$ cat src/rtl/treeval_pkg.sv
// Shared widths, sequencer state/error enums and the node-record layout
// used by the treeval sequencer and its pass counter.
package treeval_pkg;

  localparam int W_ADDR         = 10;
  localparam int W_ACTION       = 3;
  localparam int W_REWARD       = 12;
  localparam int W_WEIGHT       = 7;
  localparam int MAX_DATA_WIDTH = 12;

  typedef enum logic [3:0] {
    S_IDLE,
    S_REC_WAIT,
    S_WR_W,
    S_WR_P,
    S_WR_R,
    S_WR_A,
    S_CONF,
    S_RESTART,
    S_SETTLE,
    S_DONE,
    S_ERR
  } seq_state_e;

  typedef enum logic [1:0] {
    ERR_NONE       = 2'd0,
    ERR_BAD_COUNT  = 2'd1,
    ERR_TIMEOUT    = 2'd2,
    ERR_BAD_PARENT = 2'd3
  } err_code_e;

  typedef struct packed {
    logic [W_ADDR-1:0]   parent;
    logic [W_ACTION-1:0] action;
    logic [W_REWARD-1:0] reward;
    logic [W_WEIGHT-1:0] weight;
  } node_rec_t;

endpackage

$ cat src/rtl/treeval_pass_counter.sv
// Counts rising edges of treeval's exp_change level while enabled and runs a
// settle watchdog; settled/timeout are single-cycle pulses.
module treeval_pass_counter #(
  parameter int SETTLE_PASSES = 4,
  parameter int W_TIMEOUT     = 16
) (
  input  logic clk,
  input  logic rst,
  input  logic clear,
  input  logic en,
  input  logic exp_change,
  output logic settled,
  output logic timeout
);

  localparam int W_CNT = $clog2(SETTLE_PASSES + 1);
  // Watchdog fires in the cycle whose increment would reach all-ones.
  localparam logic [W_TIMEOUT-1:0] WD_LAST = {{(W_TIMEOUT-1){1'b1}}, 1'b0};

  logic                 exp_q;
  logic                 rise;
  logic [W_CNT-1:0]     pass_cnt;
  logic [W_TIMEOUT-1:0] wd;

  assign rise = exp_change & ~exp_q;

  always_ff @(posedge clk) begin
    if (rst) begin
      exp_q    <= 1'b0;
      pass_cnt <= '0;
      wd       <= '0;
    end else begin
      exp_q <= exp_change;
      if (clear) begin
        pass_cnt <= '0;
        wd       <= '0;
      end else if (en) begin
        if (rise) pass_cnt <= pass_cnt + W_CNT'(1);
        wd <= wd + W_TIMEOUT'(1);
      end
    end
  end

  assign settled = en & rise & (pass_cnt == W_CNT'(SETTLE_PASSES - 1));
  assign timeout = en & (wd == WD_LAST);

endmodule

$ cat src/rtl/treeval_seq.sv
// Treeval sideband sequencer: loads N node records as four field writes each,
// programs the node count, restarts treeval and latches the settled root result.
// Optional parent ordering check: define TREEVAL_SEQ_PARENT_CHECK_EN.
module treeval_seq
  import treeval_pkg::*;
#(
  parameter int SETTLE_PASSES = 4,
  parameter int W_TIMEOUT     = 16
) (
  input  logic                      clk,
  input  logic                      rst,
  input  logic                      start,
  input  logic [W_ADDR-1:0]         start_nodes,
  output logic                      busy,
  input  logic                      node_valid,
  output logic                      node_ready,
  input  logic [W_ADDR-1:0]         node_parent,
  input  logic [W_ACTION-1:0]       node_action,
  input  logic [W_REWARD-1:0]       node_reward,
  input  logic [W_WEIGHT-1:0]       node_weight,
  output logic                      tv_rst,
  output logic                      tv_mem_weight,
  output logic                      tv_mem_par,
  output logic                      tv_mem_rew,
  output logic                      tv_mem_act,
  output logic [W_ADDR-1:0]         tv_mem_addr,
  output logic [MAX_DATA_WIDTH-1:0] tv_mem_data,
  output logic                      tv_conf_nodes,
  output logic [W_ADDR-1:0]         tv_conf_data,
  input  logic                      tv_exp_change,
  input  logic [W_REWARD-1:0]       tv_exp,
  input  logic [W_ACTION-1:0]       tv_act,
  output logic                      result_valid,
  input  logic                      result_ack,
  output logic [W_REWARD-1:0]       result_exp,
  output logic [W_ACTION-1:0]       result_act,
  output logic                      err,
  output logic [1:0]                err_code,
  input  logic                      err_clear,
  output seq_state_e                dbg_state
);

  seq_state_e        state;
  err_code_e         err_code_r;
  node_rec_t         rec;
  logic [W_ADDR-1:0] n_nodes;
  logic [W_ADDR-1:0] addr;
  logic              restart_q;
  logic              parent_bad;
  logic              settled;
  logic              timeout;

`ifdef TREEVAL_SEQ_PARENT_CHECK_EN
  // A non-root node must point at an address already written.
  assign parent_bad = (addr != '0) && (rec.parent >= addr);
`else
  assign parent_bad = 1'b0;
`endif

  treeval_pass_counter #(
    .SETTLE_PASSES(SETTLE_PASSES),
    .W_TIMEOUT    (W_TIMEOUT)
  ) u_pass_counter (
    .clk       (clk),
    .rst       (rst),
    .clear     (state == S_RESTART),
    .en        (state == S_SETTLE),
    .exp_change(tv_exp_change),
    .settled   (settled),
    .timeout   (timeout)
  );

  assign tv_rst    = rst | restart_q;
  assign err_code  = err_code_r;
  assign dbg_state = state;

  // Outputs are registered: each strobe is set on the transition into its state.
  always_ff @(posedge clk) begin
    if (rst) begin
      state         <= S_IDLE;
      err_code_r    <= ERR_NONE;
      rec           <= '0;
      n_nodes       <= '0;
      addr          <= '0;
      restart_q     <= 1'b0;
      busy          <= 1'b0;
      node_ready    <= 1'b0;
      tv_mem_weight <= 1'b0;
      tv_mem_par    <= 1'b0;
      tv_mem_rew    <= 1'b0;
      tv_mem_act    <= 1'b0;
      tv_mem_addr   <= '0;
      tv_mem_data   <= '0;
      tv_conf_nodes <= 1'b0;
      tv_conf_data  <= '0;
      result_valid  <= 1'b0;
      result_exp    <= '0;
      result_act    <= '0;
      err           <= 1'b0;
    end else begin
      tv_mem_weight <= 1'b0;
      tv_mem_par    <= 1'b0;
      tv_mem_rew    <= 1'b0;
      tv_mem_act    <= 1'b0;
      tv_conf_nodes <= 1'b0;
      restart_q     <= 1'b0;
      case (state)
        S_IDLE: begin
          if (start) begin
            if (start_nodes < W_ADDR'(2)) begin
              err        <= 1'b1;
              err_code_r <= ERR_BAD_COUNT;
              state      <= S_ERR;
            end else begin
              n_nodes    <= start_nodes;
              addr       <= '0;
              busy       <= 1'b1;
              node_ready <= 1'b1;
              state      <= S_REC_WAIT;
            end
          end
        end
        S_REC_WAIT: begin
          if (node_valid) begin
            rec           <= '{parent: node_parent, action: node_action,
                               reward: node_reward, weight: node_weight};
            node_ready    <= 1'b0;
            tv_mem_weight <= 1'b1;
            tv_mem_addr   <= addr;
            tv_mem_data   <= {{(MAX_DATA_WIDTH-W_WEIGHT){1'b0}}, node_weight};
            state         <= S_WR_W;
          end
        end
        S_WR_W: begin
          state <= S_WR_P;
          if (!parent_bad) begin
            tv_mem_par  <= 1'b1;
            tv_mem_data <= {{(MAX_DATA_WIDTH-W_ADDR){1'b0}}, rec.parent};
          end
        end
        S_WR_P: begin
          if (parent_bad) begin
            busy       <= 1'b0;
            err        <= 1'b1;
            err_code_r <= ERR_BAD_PARENT;
            state      <= S_ERR;
          end else begin
            tv_mem_rew  <= 1'b1;
            tv_mem_data <= rec.reward;
            state       <= S_WR_R;
          end
        end
        S_WR_R: begin
          tv_mem_act  <= 1'b1;
          tv_mem_data <= {{(MAX_DATA_WIDTH-W_ACTION){1'b0}}, rec.action};
          state       <= S_WR_A;
        end
        S_WR_A: begin
          if (addr == n_nodes - W_ADDR'(1)) begin
            tv_conf_nodes <= 1'b1;
            tv_conf_data  <= n_nodes;
            state         <= S_CONF;
          end else begin
            addr       <= addr + W_ADDR'(1);
            node_ready <= 1'b1;
            state      <= S_REC_WAIT;
          end
        end
        S_CONF: begin
          restart_q <= 1'b1;
          state     <= S_RESTART;
        end
        S_RESTART: state <= S_SETTLE;
        S_SETTLE: begin
          // A pass edge landing on watchdog expiry still yields a result.
          if (settled) begin
            result_exp   <= tv_exp;
            result_act   <= tv_act;
            result_valid <= 1'b1;
            busy         <= 1'b0;
            state        <= S_DONE;
          end else if (timeout) begin
            busy       <= 1'b0;
            err        <= 1'b1;
            err_code_r <= ERR_TIMEOUT;
            state      <= S_ERR;
          end
        end
        S_DONE: begin
          if (result_ack) begin
            result_valid <= 1'b0;
            state        <= S_IDLE;
          end
        end
        S_ERR: begin
          if (err_clear) begin
            err        <= 1'b0;
            err_code_r <= ERR_NONE;
            state      <= S_IDLE;
          end
        end
        default: state <= S_IDLE;
      endcase
    end
  end

endmodule

$ cat config.mk
export PLATFORM = asap7
export DESIGN_NAME = treeval_seq
export DESIGN_NICKNAME = d
export VERILOG_FILES = /design/src/rtl/treeval_pkg.sv /design/src/rtl/treeval_pass_counter.sv /design/src/rtl/treeval_seq.sv
export SDC_FILE = /design/constraint.sdc
export NUM_CORES = 1
export LEC_CHECK = 0
export ABC_CLOCK_PERIOD_IN_PS = 445
export BUFFER_PORTS_ARGS = -buffer_cell BUFx2_ASAP7_75t_R
export CAP_MARGIN = 10
export CORE_MARGIN = 3
export CORE_UTILIZATION = 55
export CORNER = TC
export CTS_BUF_LIST = BUFx4_ASAP7_75t_R BUFx8_ASAP7_75t_R
export DETAILED_ROUTE_END_ITERATION = 8
export PLACE_DENSITY = 0.87
export SYNTH_ARGS = -nofsm -noshare
export SYNTH_HDL_FRONTEND = slang
export SYNTH_SLANG_ARGS = --single-unit
$ cat constraint.sdc
# times in ps, capacitances in fF
create_clock -name clk -period 445 [get_ports clk]
set_input_delay 0 -clock clk [delete_from_list [all_inputs] [get_ports clk]]
set_output_delay 0 -clock clk [all_outputs]
set_load 1 [all_outputs]
$ cat asap7_excerpts/config.mk
# Excerpt of asap7/config.mk
# The design's config.mk overrides what is set with ?=.
export DONT_USE_CELLS          = *x1p*_ASAP7* *xp*_ASAP7*
export DONT_USE_CELLS          += SDF* ICG*
export IO_PLACER_H             ?= M4
export IO_PLACER_V             ?= M5
export PLACE_DENSITY ?= 0.60
export MIN_ROUTING_LAYER       ?= M2
export MIN_CLK_ROUTING_LAYER   ?= M4
export MAX_ROUTING_LAYER       ?= M7
$ cat asap7_excerpts/tech.lef
# Excerpt of asap7/lef/asap7_tech_1x_201209.lef
LAYER M2
  TYPE ROUTING ;
  DIRECTION HORIZONTAL ;
  WIDTH 0.018 ;
  PITCH 0.045 0.036 ;
END M2
LAYER M3
  TYPE ROUTING ;
  DIRECTION VERTICAL ;
  PITCH 0.036 ;
  WIDTH 0.018 ;
END M3
LAYER M4
  TYPE ROUTING ;
  DIRECTION HORIZONTAL ;
  PITCH 0.048 ;
  WIDTH 0.024 ;
END M4
LAYER M5
  TYPE ROUTING ;
  DIRECTION VERTICAL ;
  PITCH 0.048 ;
  WIDTH 0.024 ;
END M5
LAYER M6
  TYPE ROUTING ;
  DIRECTION HORIZONTAL ;
  PITCH 0.064 ;
  WIDTH 0.032 ;
END M6
LAYER M7
  TYPE ROUTING ;
  DIRECTION VERTICAL ;
  PITCH 0.064 ;
  WIDTH 0.032 ;
  TYPE ROUTING ;
  DIRECTION VERTICAL ;
END M7
# Excerpt of asap7/lef/asap7sc7p5t_28_R_1x_220121a.lef
SITE asap7sc7p5t
  CLASS CORE ;
  SIZE 0.054 BY 0.270 ;
END asap7sc7p5t
$ cat asap7_excerpts/setRC.tcl
# Excerpt of asap7/setRC.tcl
# Resistance in kohm and capacitance in fF, per um of wire. Final timing uses extracted values instead.
set_layer_rc -layer M2 -resistance 4.62311E-02 -capacitance 1.84542E-01
set_layer_rc -layer M3 -resistance 3.63251E-02 -capacitance 1.53955E-01
set_layer_rc -layer M4 -resistance 2.03083E-02 -capacitance 1.89434E-01
set_layer_rc -layer M5 -resistance 1.93005E-02 -capacitance 1.71593E-01
set_layer_rc -layer M6 -resistance 1.18619E-02 -capacitance 1.76146E-01
set_layer_rc -layer M7 -resistance 1.25311E-02 -capacitance 1.47030E-01
set_wire_rc -signal -resistance 3.23151E-02 -capacitance 1.73323E-01
set_wire_rc -clock -resistance 5.13971E-02 -capacitance 1.44549E-01
$ cat asap7_excerpts/cells.lib
/* An excerpt, not the whole library; the values are those that the flow read. Cells: for some kinds
   of gate, the type with the most total area after synthesis of run 1. It also covers part of the
   worst setup path after synthesis of run 1. Delay tables are given for some arcs of that path.
   Where several tables fit an arc's edges, the slowest sets its delay; tables that set no delay on
   this path are left out. Further tables are examples, with their first few index points only.
   Units and nominal conditions, the same in each file, are given once. Other cells, attributes and
   tables are omitted. */
/* asap7/lib/NLDM/asap7sc7p5t_AO_RVT_TT_nldm_211120.lib.gz */
library (asap7sc7p5t_AO_RVT_TT_nldm_211120) {
  delay_model : table_lookup;
  capacitive_load_unit (1,ff);
  leakage_power_unit : "1pW";
  time_unit : "1ps";
  voltage_unit : "1V";
  nom_temperature : 25;
  nom_voltage : 0.7;
  operating_conditions (PVT_0P7V_25C) {
    process : 1;
    temperature : 25;
    voltage : 0.7;
  }
  cell (AO21x1_ASAP7_75t_R) {
    area : 0.08748;
    leakage_power () {
      value : 121.333;
    }
    pin (Y) {
      direction : output;
      function : "(A1 * A2) + (B)";
    }
    pin (A1) {
      direction : input;
      capacitance : 0.556025;
      rise_capacitance : 0.556025;
      fall_capacitance : 0.547479;
    }
    pin (A2) {
      direction : input;
      capacitance : 0.57002;
      rise_capacitance : 0.57002;
      fall_capacitance : 0.56961;
    }
    pin (B) {
      direction : input;
      capacitance : 0.570737;
      rise_capacitance : 0.56451;
      fall_capacitance : 0.570737;
    }
  }
}
/* asap7/lib/NLDM/asap7sc7p5t_INVBUF_RVT_TT_nldm_220122.lib.gz */
library (asap7sc7p5t_INVBUF_RVT_TT_nldm_211120) {
  lu_table_template (delay_template_7x7_x1) {
    variable_1 : input_net_transition;
    variable_2 : total_output_net_capacitance;
  }
  cell (BUFx6f_ASAP7_75t_R) {
    area : 0.1458;
    pin (Y) {
      direction : output;
      function : "A";
      timing () {
        related_pin : "A";
        timing_sense : positive_unate;
        timing_type : combinational;
        cell_fall (delay_template_7x7_x1) {
          index_1 ("5, 10, 20, 40, 80, 160, 320");
          index_2 ("2.88, 5.76, 11.52, 23.04, 46.08, 92.16, 184.32");
          values ( \
            "15.8558, 18.1043, 21.8641, 28.5753, 41.4033, 66.7055, 117.228", \
            "17.6858, 19.9362, 23.7036, 30.4251, 43.2495, 68.5685, 119.083", \
            "21.2604, 23.4789, 27.2467, 33.9522, 46.7578, 72.028, 122.543", \
            "27.2737, 29.6023, 33.501, 40.2615, 53.0502, 78.4474, 128.971", \
            "35.5785, 38.1133, 42.1747, 49.1103, 61.9839, 87.2891, 137.748", \
            "46.8189, 49.6562, 54.0969, 61.3466, 74.2953, 99.6163, 150.213", \
            "62.2754, 65.5446, 70.569, 78.3292, 91.6669, 116.761, 167" \
          );
        }
      }
    }
    pin (A) {
      direction : input;
      capacitance : 1.20287;
      rise_capacitance : 1.20169;
      fall_capacitance : 1.20287;
    }
  }
  cell (INVx1_ASAP7_75t_R) {
    area : 0.04374;
    leakage_power () {
      value : 51.1588;
    }
    pin (Y) {
      direction : output;
      function : "!A";
    }
    pin (A) {
      direction : input;
      capacitance : 0.619928;
      rise_capacitance : 0.619928;
      fall_capacitance : 0.619647;
    }
  }
}
/* asap7/lib/NLDM/asap7sc7p5t_OA_RVT_TT_nldm_211120.lib.gz */
library (asap7sc7p5t_OA_RVT_TT_nldm_211120) {
  cell (OA211x2_ASAP7_75t_R) {
    area : 0.11664;
    leakage_power () {
      value : 158.446;
    }
    pin (Y) {
      direction : output;
      function : "(A1 * B * C) + (A2 * B * C)";
    }
    pin (A1) {
      direction : input;
      capacitance : 0.488092;
      rise_capacitance : 0.483123;
      fall_capacitance : 0.488092;
    }
    pin (A2) {
      direction : input;
      capacitance : 0.516908;
      rise_capacitance : 0.516651;
      fall_capacitance : 0.516908;
    }
    pin (B) {
      direction : input;
      capacitance : 0.393812;
      rise_capacitance : 0.393812;
      fall_capacitance : 0.387549;
    }
    pin (C) {
      direction : input;
      capacitance : 0.404454;
      rise_capacitance : 0.404454;
      fall_capacitance : 0.395856;
    }
  }
}
/* asap7/lib/NLDM/asap7sc7p5t_SEQ_RVT_TT_nldm_220123.lib */
library (asap7sc7p5t_SEQ_RVT_TT_nldm_220123) {
  power_lut_template (passive_power_template_7x1) {
    variable_1 : input_transition_time;
  }
  cell (DFFHQNx1_ASAP7_75t_R) {
    area : 0.2916;
    leakage_power () {
      value : 229.737;
    }
    pin (QN) {
      direction : output;
      function : "IQN";
    }
    pin (CLK) {
      direction : input;
      capacitance : 0.474736;
      rise_capacitance : 0.474467;
      fall_capacitance : 0.474736;
      internal_power () {
        when : "(!D * !QN)";
        fall_power (passive_power_template_7x1) {
          index_1 ("5, 10");
          values ( \
            "0.573837, 0.570405" \
          );
        }
      }
    }
    pin (D) {
      direction : input;
      capacitance : 0.558822;
      rise_capacitance : 0.558822;
      fall_capacitance : 0.555706;
    }
    ff (IQN,IQNN) {
      clocked_on : "CLK";
      next_state : "!D";
    }
  }
}
/* asap7/lib/NLDM/asap7sc7p5t_SIMPLE_RVT_TT_nldm_211120.lib.gz */
library (asap7sc7p5t_SIMPLE_RVT_TT_nldm_211120) {
  lu_table_template (delay_template_7x7_x1) {
    variable_1 : input_net_transition;
    variable_2 : total_output_net_capacitance;
  }
  cell (NAND2x1_ASAP7_75t_R) {
    area : 0.08748;
    leakage_power () {
      value : 91.2355;
    }
    pin (Y) {
      direction : output;
      function : "(!A) + (!B)";
    }
    pin (A) {
      direction : input;
      capacitance : 0.990183;
      rise_capacitance : 0.990183;
      fall_capacitance : 0.953971;
    }
    pin (B) {
      direction : input;
      capacitance : 0.990331;
      rise_capacitance : 0.988843;
      fall_capacitance : 0.990331;
    }
  }
  cell (XNOR2x2_ASAP7_75t_R) {
    area : 0.16038;
    pin (Y) {
      direction : output;
      function : "(A * B) + (!A * !B)";
      timing () {
        related_pin : "B";
        timing_sense : negative_unate;
        timing_type : combinational;
        when : "!A";
        cell_fall (delay_template_7x7_x1) {
          index_1 ("5, 10, 20, 40, 80, 160, 320");
          index_2 ("1.44, 2.88, 5.76, 11.52, 23.04, 46.08, 92.16");
          values ( \
            "34.1295, 37.7838, 43.7251, 54.0229, 73.1925, 110.789, 185.707", \
            "35.6131, 39.2336, 45.1802, 55.4651, 74.6497, 112.252, 187.178", \
            "38.2382, 41.883, 47.8217, 58.1077, 77.2829, 114.908, 189.825", \
            "42.1618, 45.8018, 51.7357, 62.0223, 81.1895, 118.785, 193.701", \
            "47.7911, 51.4048, 57.3205, 67.564, 86.7248, 124.338, 199.27", \
            "55.7011, 59.3283, 65.2642, 75.5284, 94.6766, 132.29, 207.137", \
            "66.5066, 70.1011, 76.0546, 86.3914, 105.582, 143.169, 218.006" \
          );
        }
      }
    }
    pin (A) {
      direction : input;
      capacitance : 0.972655;
      rise_capacitance : 0.968393;
      fall_capacitance : 0.972655;
    }
    pin (B) {
      direction : input;
      capacitance : 0.940348;
      rise_capacitance : 0.940348;
      fall_capacitance : 0.83577;
    }
  }
}
Cells and area after synthesis of run 1, for the excerpt's cell types
Instances and area
  DFFHQNx1: count 128, total area 37.325 µm²
  OA211x2: count 74, total area 8.631 µm²
  NAND2x1: count 78, total area 6.823 µm²
  AO21x1: count 47, total area 4.112 µm²
  INVx1: count 94, total area 4.112 µm²
  XNOR2x2: count 12, total area 1.925 µm²
  BUFx6f: count 4, total area 0.583 µm²
  other types (29): count 251, total area 27.265 µm²
  total: count 688, total area 90.775 µm²

Worst setup path after synthesis of run 1, arc by arc
Ideal clock, no wire load.
Start of the path
  kind: reg-to-reg
  launch clock arrival: 0.0 ps
Arc by arc
  DFFHQNx1: timing arc CLK->QN, edge in and out rise->rise, input slew 0.0 ps, load capacitance 4.77 fF, cell delay 66.7 ps
  AND5x2: timing arc B->Y, edge in and out rise->rise, input slew 52.6 ps, load capacitance 3.27 fF, cell delay 49.6 ps
  XNOR2x1: timing arc B->Y, edge in and out rise->rise, input slew 25.1 ps, load capacitance 0.94 fF, cell delay 24.4 ps
  XNOR2x2: timing arc B->Y, edge in and out rise->fall, input slew 24.7 ps, load capacitance 0.57 fF, cell delay 37.0 ps
  OR4x1: timing arc D->Y, edge in and out fall->fall, input slew 9.4 ps, load capacitance 1.57 fF, cell delay 42.2 ps
  OR3x2: timing arc B->Y, edge in and out fall->fall, input slew 20.0 ps, load capacitance 4.54 fF, cell delay 45.8 ps
  BUFx6f: timing arc A->Y, edge in and out fall->fall, input slew 25.2 ps, load capacitance 9.10 fF, cell delay 27.3 ps
  NAND2x1: timing arc B->Y, edge in and out fall->rise, input slew 15.3 ps, load capacitance 0.39 fF, cell delay 10.4 ps
  OA211x2: timing arc B->Y, edge in and out rise->rise, input slew 14.8 ps, load capacitance 0.56 fF, cell delay 26.8 ps
End of the path
  arrival time: 330.1 ps
  data required time: 424.9 ps
  setup slack: 94.8 ps

==> results of run 1 <==
-- through the flow --
stage	hold WS [ps]	power, mW	setup slack (ps)	utilization (%)
2_1_floorplan	7.036	0.8704	94.80	-
5_1_grt	0.5931	1.330	42.65	74.11
3_5_place_dp	25.15	0.9448	56.01	62.91
4_1_cts	-0.1378	1.282	55.95	74.02
6_report	3.742	1.299	49.28	74.11
3_3_place_gp	25.34	0.9367	62.86	62.91
-- registers in the layout (all words and copies together), names as in the netlist, 2 cells and up --
name                     flops
rec                         25
u_pass_counter.wd           16
result_exp                  12
tv_mem_data                 12
addr                        10
n_nodes                     10
tv_conf_data                10
tv_mem_addr                 10
dbg_state                    4
result_act                   3
u_pass_counter.pass_cnt      3
err_code                     2
-- worst min-delay path: cells and delay by family --
| kind | cells | cell delay, ps |
|---|---|---|
| buffers and inverters | 4 | 67 |
| AOI/OAI and AO/OA | 1 | 29 |
-- power by group through the flow --
| stage | combinational (mW) | sequential, mW | clock [mW] |
|---|---|---|---|
| finish | 0.513 | 0.490 | 0.295 |
| global route | 0.533 | 0.492 | 0.305 |
| CTS | 0.498 | 0.488 | 0.296 |
| detailed placement | 0.444 | 0.500 | 0 |
| global placement | 0.438 | 0.499 | 0 |
| floorplan | 0.378 | 0.492 | 0 |
-- cell families after synthesis --
logic type	Yosys count	synth area share, %
AOI/OAI and AO/OA	181	24.04
xor gates and xnor gates	23	4.080
buffers and inverters	146	9.171
DFF	128	41.12
and+or+nand+nor	210	21.59
-- cells in the final DEF, fill, tap and decap left out, types with 3 or more instances in the layout --
cell        n
AO221x1     4
DFFHQNx1  128
OA21x2      9
NAND2x1    78
OR2x2      18
INVx5       5
OR3x1      23
XOR2x2     10
BUFx6f      3
AO211x2     4
INVx2       4
AND5x1      3
OAI21x1     6
OAI22x1     3
OA211x2    74
BUFx8      16
AO32x1      4
OA222x2    11
AOI211x1   12
BUFx2     309
BUFx3      12
NAND3x1     5
INVx1      93
OR5x1       3
XNOR2x2    12
NOR2x1     18
AND4x1      6
INVx3       3
AO21x1     47
AND3x1     25
OR4x1      12
AOI21x1     4
AND2x2     16
-- how the worst max path moves through the flow --
stage	to	slack, ps
floorplan	tv_conf_data[8]$_SDFFE_PP0P_	95
global placement	tv_conf_data[7]$_SDFFE_PP0P_	63
detailed placement	tv_conf_data[2]$_SDFFE_PP0P_	56
CTS	tv_conf_data[8]$_SDFFE_PP0P_	56
global route	tv_conf_data[4]$_SDFFE_PP0P_	43
finish	tv_conf_data[4]$_SDFFE_PP0P_	49
-- metal layers --
metal | wire, um | track usage, % | vias to the layer above
M6 | 0 | 0 | 0
M1 | - | - | 2954
M7 | 0 | 0 | -
M2 | 764 | 14.44 | 4018
M3 | 1337 | 18.45 | 543
M5 | 158 | 3.615 | 0
M4 | 285 | 3.402 | 107
-- cell type report --
| cell class | count | area [sq um] |
|---|---|---|
| clock inverters | 15 | 1.575 |
| multi-input cells | 414 | 45.13 |
| clock buffers | 17 | 2.901 |
| inverters | 95 | 4.184 |
| repair buffers | 324 | 24.01 |
| flip-flops and latches | 128 | 37.32 |
| fillers | 659 | 41.14 |
| well taps | 92 | 2.683 |
-- repair_timing --
action / CTS / global route
setup endpoints to repair: 0 / 0
gates resized for setup: 0 / 0
hold buffers: 181 / 2
hold endpoints to repair: 80 / 2
==> flow_summary.json, run 1 <==
{
  "status": "completed",
  "ys_seq_elements": 128,
  "cts-root-buf": "BUFx4",
  "yosysMostFrequentCell": "DFFHQNx1",
  "ys_top_cells_by_count": "DFFHQNx1, INVx1, NAND2x1, OA211x2, AO21x1",
  "grt_max_degree": 55,
  "grt_pass1_vias": 7247,
  "p_switching_mw": 0.4598,
  "swShare_pct": 35.40,
  "rsz0062_at_grt": "false",
  "postSynthAreaPerCell_sq_um": 0.1319,
  "hpwlAfterDp_mm": 1.613,
  "min_path_type": "in -> reg",
  "rows": 46,
  "p_leak_nw": 111.8,
  "vias": 7622,
  "start_kind": "register",
  "internal_power_mw": 0.8390,
  "fin_crit_ps": 395.7,
  "syn_nets": 752,
  "min_from": "node_reward[4]",
  "clkSlewWorstSetupHoldPaths_ps": 18,
  "synth_area_leaders": "DFFHQNx1, OA211x2, NAND2x1",
  "synth_cell_types": 36,
  "fmax_mhz": 2527,
  "die_x_um": 18.85,
  "yosysWarnings": 1,
  "core_sq_um": 159.0,
  "yosysSeqAreaShare_pct": 41.12,
  "gp_congestion": 0.5601,
  "cp_top_family": "simple AND/OR/NAND/NOR gates",
  "grt_usage_pct": 8.271,
  "min_period_over_period_pct": 88.92,
  "wl_per_cell_um": 2.347,
  "ys_async_sr_fraction_pct": 0,
  "numClockSinks": 128,
  "startpoint": "n_nodes[1]$_SDFFE_PP0P_",
  "cts_tree": "done",
  "worst_pin_slew_ps": 139.3,
  "report.final.slew_viol_count": 0,
  "critPathMaxFanout": 13,
  "pin_count": 127,
  "r2r_slack_ps": 49,
  "dpl-instance-area_sq_um": 99.99,
  "nets": 1044,
  "dr.pass1.iters": 6,
  "die_area_sq_um": 355.2,
  "cp_num_cells": 8,
  "initial_core_util_pct": 57.11,
  "p_seq_share_pct": 37.8,
  "clockPowerShare_pct": 22.7,
  "cp_slowest_cell": "DFFHQNx1",
  "final-instance-count-excl-fill": 1085,
  "synth_top_cell_area_share_pct": 41.12,
  "crit_chain": "AND5x2 -> XNOR2x1 -> XNOR2x2 -> OR4x1 -> OR3x2 -> BUFx6f -> NAND2x1 -> OA211x2",
  "reg2regPathDepth": 8,
  "final.setup.tns_ps": 0,
  "overflow": 0,
  "fin_worst_skew_ps": 7.867,
  "postRouteAntennaNets": 0,
  "hold_viol_final": 0,
  "peakVddDrop_mv": 4.267,
  "cts_buffers": 17,
  "synth_cells": 688,
  "worstSetupEndpointType": "register",
  "slowest_delay_ps": 75,
  "holdPathStages": 5,
  "wl_mm": 2.546,
  "grt_pass1_wl_mm": 3.810,
  "hold_end": "rec[11]$_SDFFE_PP0P_",
  "powerDensity_nw_per_um2": 11030,
  "drt_iter0_drc": 212,
  "cp_data_arrival_time_ps": 463,
  "netlist_area_sq_um": 90.78,
  "r2r-end": "tv_conf_data[4]$_SDFFE_PP0P_",
  "crit_buf_inv": 1,
  "postCtsSetupRepairBufs": 0,
  "synth_ff_type": "DFFHQNx1",
  "dpl.cell_count": 870,
  "rr_startpoint": "n_nodes[1]$_SDFFE_PP0P_",
  "drc_errors": 0,
  "drive_above_1_share_pct": 51.96,
  "die_h_um": 18.85,
  "area_growth_pct": 29.78,
  "crit_required_ps": 512,
  "setup_violations": 0,
  "maxSlewHeadroom_pct": 56.48,
  "postLayoutCellArea_sq_um": 117.8,
  "viasPerCell": 7.025,
  "diodes": 0,
  "synth_area_leader_cell": "DFFHQNx1",
  "comb_power_share_pct": 39.5,
  "clock_latency_ps": 81,
  "cts_max_level": 4,
  "io_buffers": 126,
  "clockBufferDepth": 2,
  "crit_type": "reg -> reg",
  "max-cap-violations": 0
}
Power figures use the tool's default switching activity.
==> run 2, diff against run 1 <==
- CTS_BUF_LIST: BUFx4_ASAP7_75t_R BUFx8_ASAP7_75t_R -> BUFx4_ASAP7_75t_R
==> flow_summary.json, run 2 (synthesis results as in run 1) <==
{
  "clock_latency_ps": 76,
  "fin_worst_skew_ps": 5.511,
  "largestRegisters": "rec: 25 flops, u_pass_counter.wd: 16 flops",
  "max-cap-violations": 0,
  "vias": 7649,
  "postLayoutCellArea_sq_um": 116.5,
  "post_cts_resized": 0,
  "area_growth_pct": 28.33,
  "critPathMaxFanout": 13,
  "holdPathStages": 5,
  "crit_chain": "AND5x2 -> XNOR2x1 -> XNOR2x2 -> OR4x1 -> OR3x2 -> BUFx6f -> NAND2x1 -> OA211x2",
  "min_period_over_period_pct": 89.20,
  "cts_buffers": 17,
  "r2r-end": "tv_conf_data[4]$_SDFFE_PP0P_",
  "die_h_um": 18.85,
  "crit_buf_inv": 1,
  "powerDensity_nw_per_um2": 10600,
  "rsz0062_at_grt": "false",
  "fmax_mhz": 2519,
  "final_common_cell": "BUFx2",
  "r2r_slack_ps": 48,
  "worst_pin_slew_ps": 138.4,
  "pin_count": 127,
  "dpl-instance-area_sq_um": 99.99,
  "postRouteAntennaNets": 0,
  "grt_max_degree": 55,
  "io_buffers": 126,
  "wl_mm": 2.523,
  "status": "completed",
  "viasPerCell": 7.063,
  "die_area_sq_um": 355.2,
  "cp_slowest_cell": "DFFHQNx1",
  "core_sq_um": 159.0,
  "fin_crit_ps": 396.9,
  "p_leak_nw": 109.8,
  "internal_power_mw": 0.7794,
  "nets": 1042,
  "p_switching_mw": 0.4553,
  "drive_above_1_share_pct": 51.87,
  "report.final.slew_viol_count": 0,
  "crit_type": "reg -> reg",
  "postCtsSetupRepairBufs": 0,
  "drc_errors": 0,
  "clockPowerShare_pct": 18.9,
  "cts_max_level": 4,
  "cts-root-buf": "BUFx4",
  "clockBufferDepth": 2,
  "drt_iter0_drc": 234,
  "min_from": "node_action[0]",
  "fillerInstances": 677,
  "largest_reg_flops": 25,
  "swShare_pct": 36.87,
  "hold_viol_final": 0,
  "min_path_type": "in -> reg",
  "gp_congestion": 0.5601,
  "clkSlewWorstSetupHoldPaths_ps": 26,
  "diodes": 0,
  "cp_top_family": "simple AND/OR/NAND/NOR gates",
  "initial_core_util_pct": 57.11,
  "slowest_delay_ps": 79,
  "rr_startpoint": "n_nodes[1]$_SDFFE_PP0P_",
  "p_seq_share_pct": 39.5,
  "wl_per_cell_um": 2.330,
  "dr.pass1.iters": 6,
  "grt_pass1_vias": 7358,
  "largest-register": "rec",
  "comb_power_share_pct": 41.6,
  "reg2regPathDepth": 8,
  "grt_pass1_wl_mm": 3.858,
  "start_kind": "register",
  "peakVddDrop_mv": 3.946,
  "cp_data_arrival_time_ps": 461,
  "rows": 46,
  "grt_usage_pct": 8.386,
  "setup_violations": 0,
  "final.setup.tns_ps": 0,
  "maxSlewHeadroom_pct": 56.76,
  "numClockSinks": 128,
  "mostFrequentLayoutCells": "BUFx2, DFFHQNx1, INVx1",
  "overflow": 0,
  "die_x_um": 18.85,
  "worstSetupEndpointType": "register",
  "cts_tree": "done",
  "hold_end": "rec[19]$_SDFFE_PP0P_",
  "hpwlAfterDp_mm": 1.613,
  "crit_required_ps": 509
}
-- run 2: final cells by class --
cell class	instances	area, sq um	area share, %
Sequential cell	128	37.32	32.04
Timing Repair Buffer	322	23.87	20.49
Multi-Input combinational cell	414	45.13	38.74
Clock buffer	17	1.735	1.489
Tap cell	92	2.683	2.303
Clock inverter	15	1.575	1.352
Inverter	95	4.184	3.592
-- run 2: worst max-delay path by stage --
stage	slack, ps	startpoint	to	cells after the start
final	48	n_nodes[1]$_SDFFE_PP0P_	tv_conf_data[4]$_SDFFE_PP0P_	8
after global routing	42	n_nodes[1]$_SDFFE_PP0P_	tv_conf_data[9]$_SDFFE_PP0P_	8
after CTS	55	n_nodes[1]$_SDFFE_PP0P_	tv_conf_data[5]$_SDFFE_PP0P_	8
after detailed placement	56	n_nodes[1]$_SDFFE_PP0P_	tv_conf_data[2]$_SDFFE_PP0P_	8
after global placement	63	n_nodes[1]$_SDFFE_PP0P_	tv_conf_data[7]$_SDFFE_PP0P_	8
after floorplan	95	n_nodes[1]$_SDFFE_PP0P_	tv_conf_data[8]$_SDFFE_PP0P_	8
-- run 2: what timing repair did --
item / CTS / global route
hold endpoints to repair: 78 / 4
hold buffers: 177 / 4
setup endpoints to repair: 0 / 0
-- run 2: layer usage --
| metal | wire, um | GRT usage (%) | part of all wire [%] | up-vias |
|---|---|---|---|---|
| M1 | - | - | - | 2950 |
| M5 | 146 | 3.427 | 5.8 | 0 |
| M6 | 0 | 0 | 0 | 0 |
| M7 | 0 | 0 | 0 | - |
| M3 | 1338 | 18.79 | 53 | 563 |
| M4 | 295 | 3.564 | 12 | 111 |
| M2 | 743 | 14.64 | 29 | 4025 |
-- run 2: through the flow --
step	util (%)	std cells	power (mW)	worst slack, ps	hold slack, ps
2_1_floorplan	-	688	0.8704	94.80	7.036
3_3_place_gp	62.91	870	0.9367	62.86	25.34
3_5_place_dp	62.91	870	0.9448	56.01	25.15
4_1_cts	73.11	1079	1.215	55.43	1.178
5_1_grt	73.29	1083	1.268	42.09	0.08029
6_report	73.29	1083	1.235	48.08	4.397
-- run 2: power groups by stage --
stage / Combinational (mW) / Sequential [mW] / Clock [mW]
floorplan: 0.378 / 0.492 / 0
global placement: 0.438 / 0.499 / 0
detailed placement: 0.444 / 0.500 / 0
CTS: 0.497 / 0.485 / 0.232
global route: 0.534 / 0.491 / 0.244
finish: 0.513 / 0.488 / 0.233
-- run 2: worst register-to-register path, stage by stage, from the launching register on --
cell      delay [ps]
DFFHQNx1          79
AND5x2            53
XNOR2x1           26
XNOR2x2           38
OR4x1             44
OR3x2             61
BUFx6f            36
NAND2x1           20
OA211x2           29
==> run 3, diff against run 2 <==
- ABC_CLOCK_PERIOD_IN_PS: 445 -> 490
- clock period: 445 -> 490 ps (I/O delays scaled with it)
==> flow_summary.json, run 3 (synthesis results as in run 1) <==
{
  "status": "completed",
  "clockBufferDepth": 2,
  "dr.pass1.iters": 4,
  "r2r_slack_ps": 88,
  "nets": 1029,
  "mostFrequentLayoutCells": "BUFx2, DFFHQNx1, INVx1",
  "largest-register": "rec",
  "crit_buf_inv": 1,
  "max-cap-violations": 0,
  "cts_max_level": 4,
  "crit_end": "tv_conf_data[7]$_SDFFE_PP0P_",
  "postCtsSetupRepairBufs": 0,
  "grt_pass1_vias": 7190,
  "wl_per_cell_um": 2.230,
  "gp_congestion": 0.5577,
  "die_h_um": 18.85,
  "holdWs_ps": 2.570,
  "cp_data_arrival_time_ps": 462,
  "fin_crit_ps": 402.0,
  "rr_startpoint": "n_nodes[1]$_SDFFE_PP0P_",
  "fmax_mhz": 2488,
  "rsz0062_at_grt": "false",
  "numClockSinks": 128,
  "start_kind": "register",
  "fin_worst_skew_ps": 5.552,
  "reg2regPathDepth": 8,
  "min_from": "rst",
  "drt_iter0_drc": 196,
  "cts-root-buf": "BUFx4",
  "crit_type": "reg -> reg",
  "setup_violations": 0,
  "worst_pin_slew_ps": 178.5,
  "grt_usage_pct": 7.906,
  "final.setup.tns_ps": 0,
  "worstSetupEndpointType": "register",
  "core_sq_um": 159.0,
  "wl_m3_mm": 1.203,
  "cp_top_family": "simple AND/OR/NAND/NOR gates",
  "overflow": 0,
  "drc_errors": 0,
  "hold_buffers": 173,
  "diodes": 0,
  "wl_m2_um": 727,
  "cts_tree": "done",
  "holdPathStages": 4,
  "grt_pass1_wl_mm": 3.653,
  "hold_viol_final": 0,
  "startpoint": "n_nodes[1]$_SDFFE_PP0P_",
  "crit_chain": "AND5x2 -> XNOR2x1 -> XNOR2x2 -> OR4x1 -> OR3x2 -> BUFx3 -> NAND2x1 -> OA211x2",
  "io_buffers": 126,
  "cp_num_cells": 8,
  "slowest_delay_ps": 78,
  "maxSlewHeadroom_pct": 44.22,
  "final_common_cell": "BUFx2",
  "clkSlewWorstSetupHoldPaths_ps": 23,
  "min_period_over_period_pct": 82.04,
  "hpwlAfterDp_mm": 1.581,
  "grt_max_degree": 55,
  "clock_latency_ps": 75,
  "wl_mm": 2.386,
  "fin_total_pwr_mw": 1.089,
  "viasPerCell": 7.051,
  "cp_slowest_cell": "DFFHQNx1",
  "postRouteAntennaNets": 0,
  "die_x_um": 18.85,
  "pin_count": 127,
  "rows": 46,
  "cts_buffers": 17,
  "initial_core_util_pct": 57.11,
  "largest_reg_flops": 25,
  "drive_above_1_share_pct": 51.23,
  "area_growth_pct": 26.45,
  "min_path_type": "in -> reg",
  "die_area_sq_um": 355.2,
  "report.final.slew_viol_count": 0,
  "post_cts_resized": 0,
  "critPathMaxFanout": 14,
  "route.m4.wl_um": 280,
  "powerDensity_nw_per_um2": 9485,
  "r2r-end": "tv_conf_data[7]$_SDFFE_PP0P_",
  "vias": 7545,
  "peakVddDrop_mv": 3.042,
  "p_leak_nw": 107.1,
  "crit_required_ps": 550,
  "largestRegisters": "rec: 25 flops, u_pass_counter.wd: 16 flops"
}
-- run 3: tightest hold or removal path: stages --
cell and delay [ps]:
BUFx2 13, BUFx2 18, BUFx3 38, AOI211x1 19
-- run 3: worst min-delay path by stage --
stage	to	slack, ps
2_1_floorplan	u_pass_counter.exp_q$_SDFF_PP0_	7
3_3_place_gp	u_pass_counter.exp_q$_SDFF_PP0_	25
3_5_place_dp	u_pass_counter.exp_q$_SDFF_PP0_	26
4_1_cts	tv_mem_data[7]$_SDFFE_PP0P_	2
5_1_grt	rec[30]$_SDFFE_PP0P_	0.6
6_report	node_ready$_SDFFE_PP0P_	3
-- run 3: final cells by class --
type	count	area, sq um
multi-input cells	414	45.13
clock buffers	18	1.837
inverters	95	4.184
clock inverters	14	0.9623
fillers	671	44.16
repair buffers	309	22.67
flip-flops and latches	128	37.32
well taps	92	2.683
-- run 3: routing by layer --
metal	vias up	global-route usage [%]	share of wire, %
M1	2923	-	-
M2	3936	14.02	30
M3	565	16.73	50
M4	115	3.662	12
M5	4	3.825	7.0
M6	2	0.03380	0.042
M7	-	0.2052	0.25
-- run 3: per-stage QoR --
step	setup slack, ps	cells	instance area, sq um	util [%]
detailed placement	91.19	865	99.38	62.52
finish	88.00	1070	114.8	72.22
floorplan	139.8	688	90.78	-
CTS	89.89	1070	114.8	72.22
global route	77.71	1070	114.8	72.22
global placement	99.02	865	99.38	62.52
-- run 3: power by group --
part	total (mW)	internal (mW)	switching, mW
logic	0.458	0.226	0.233
registers	0.438	0.401	0.0372
clock network	0.192	0.0748	0.117
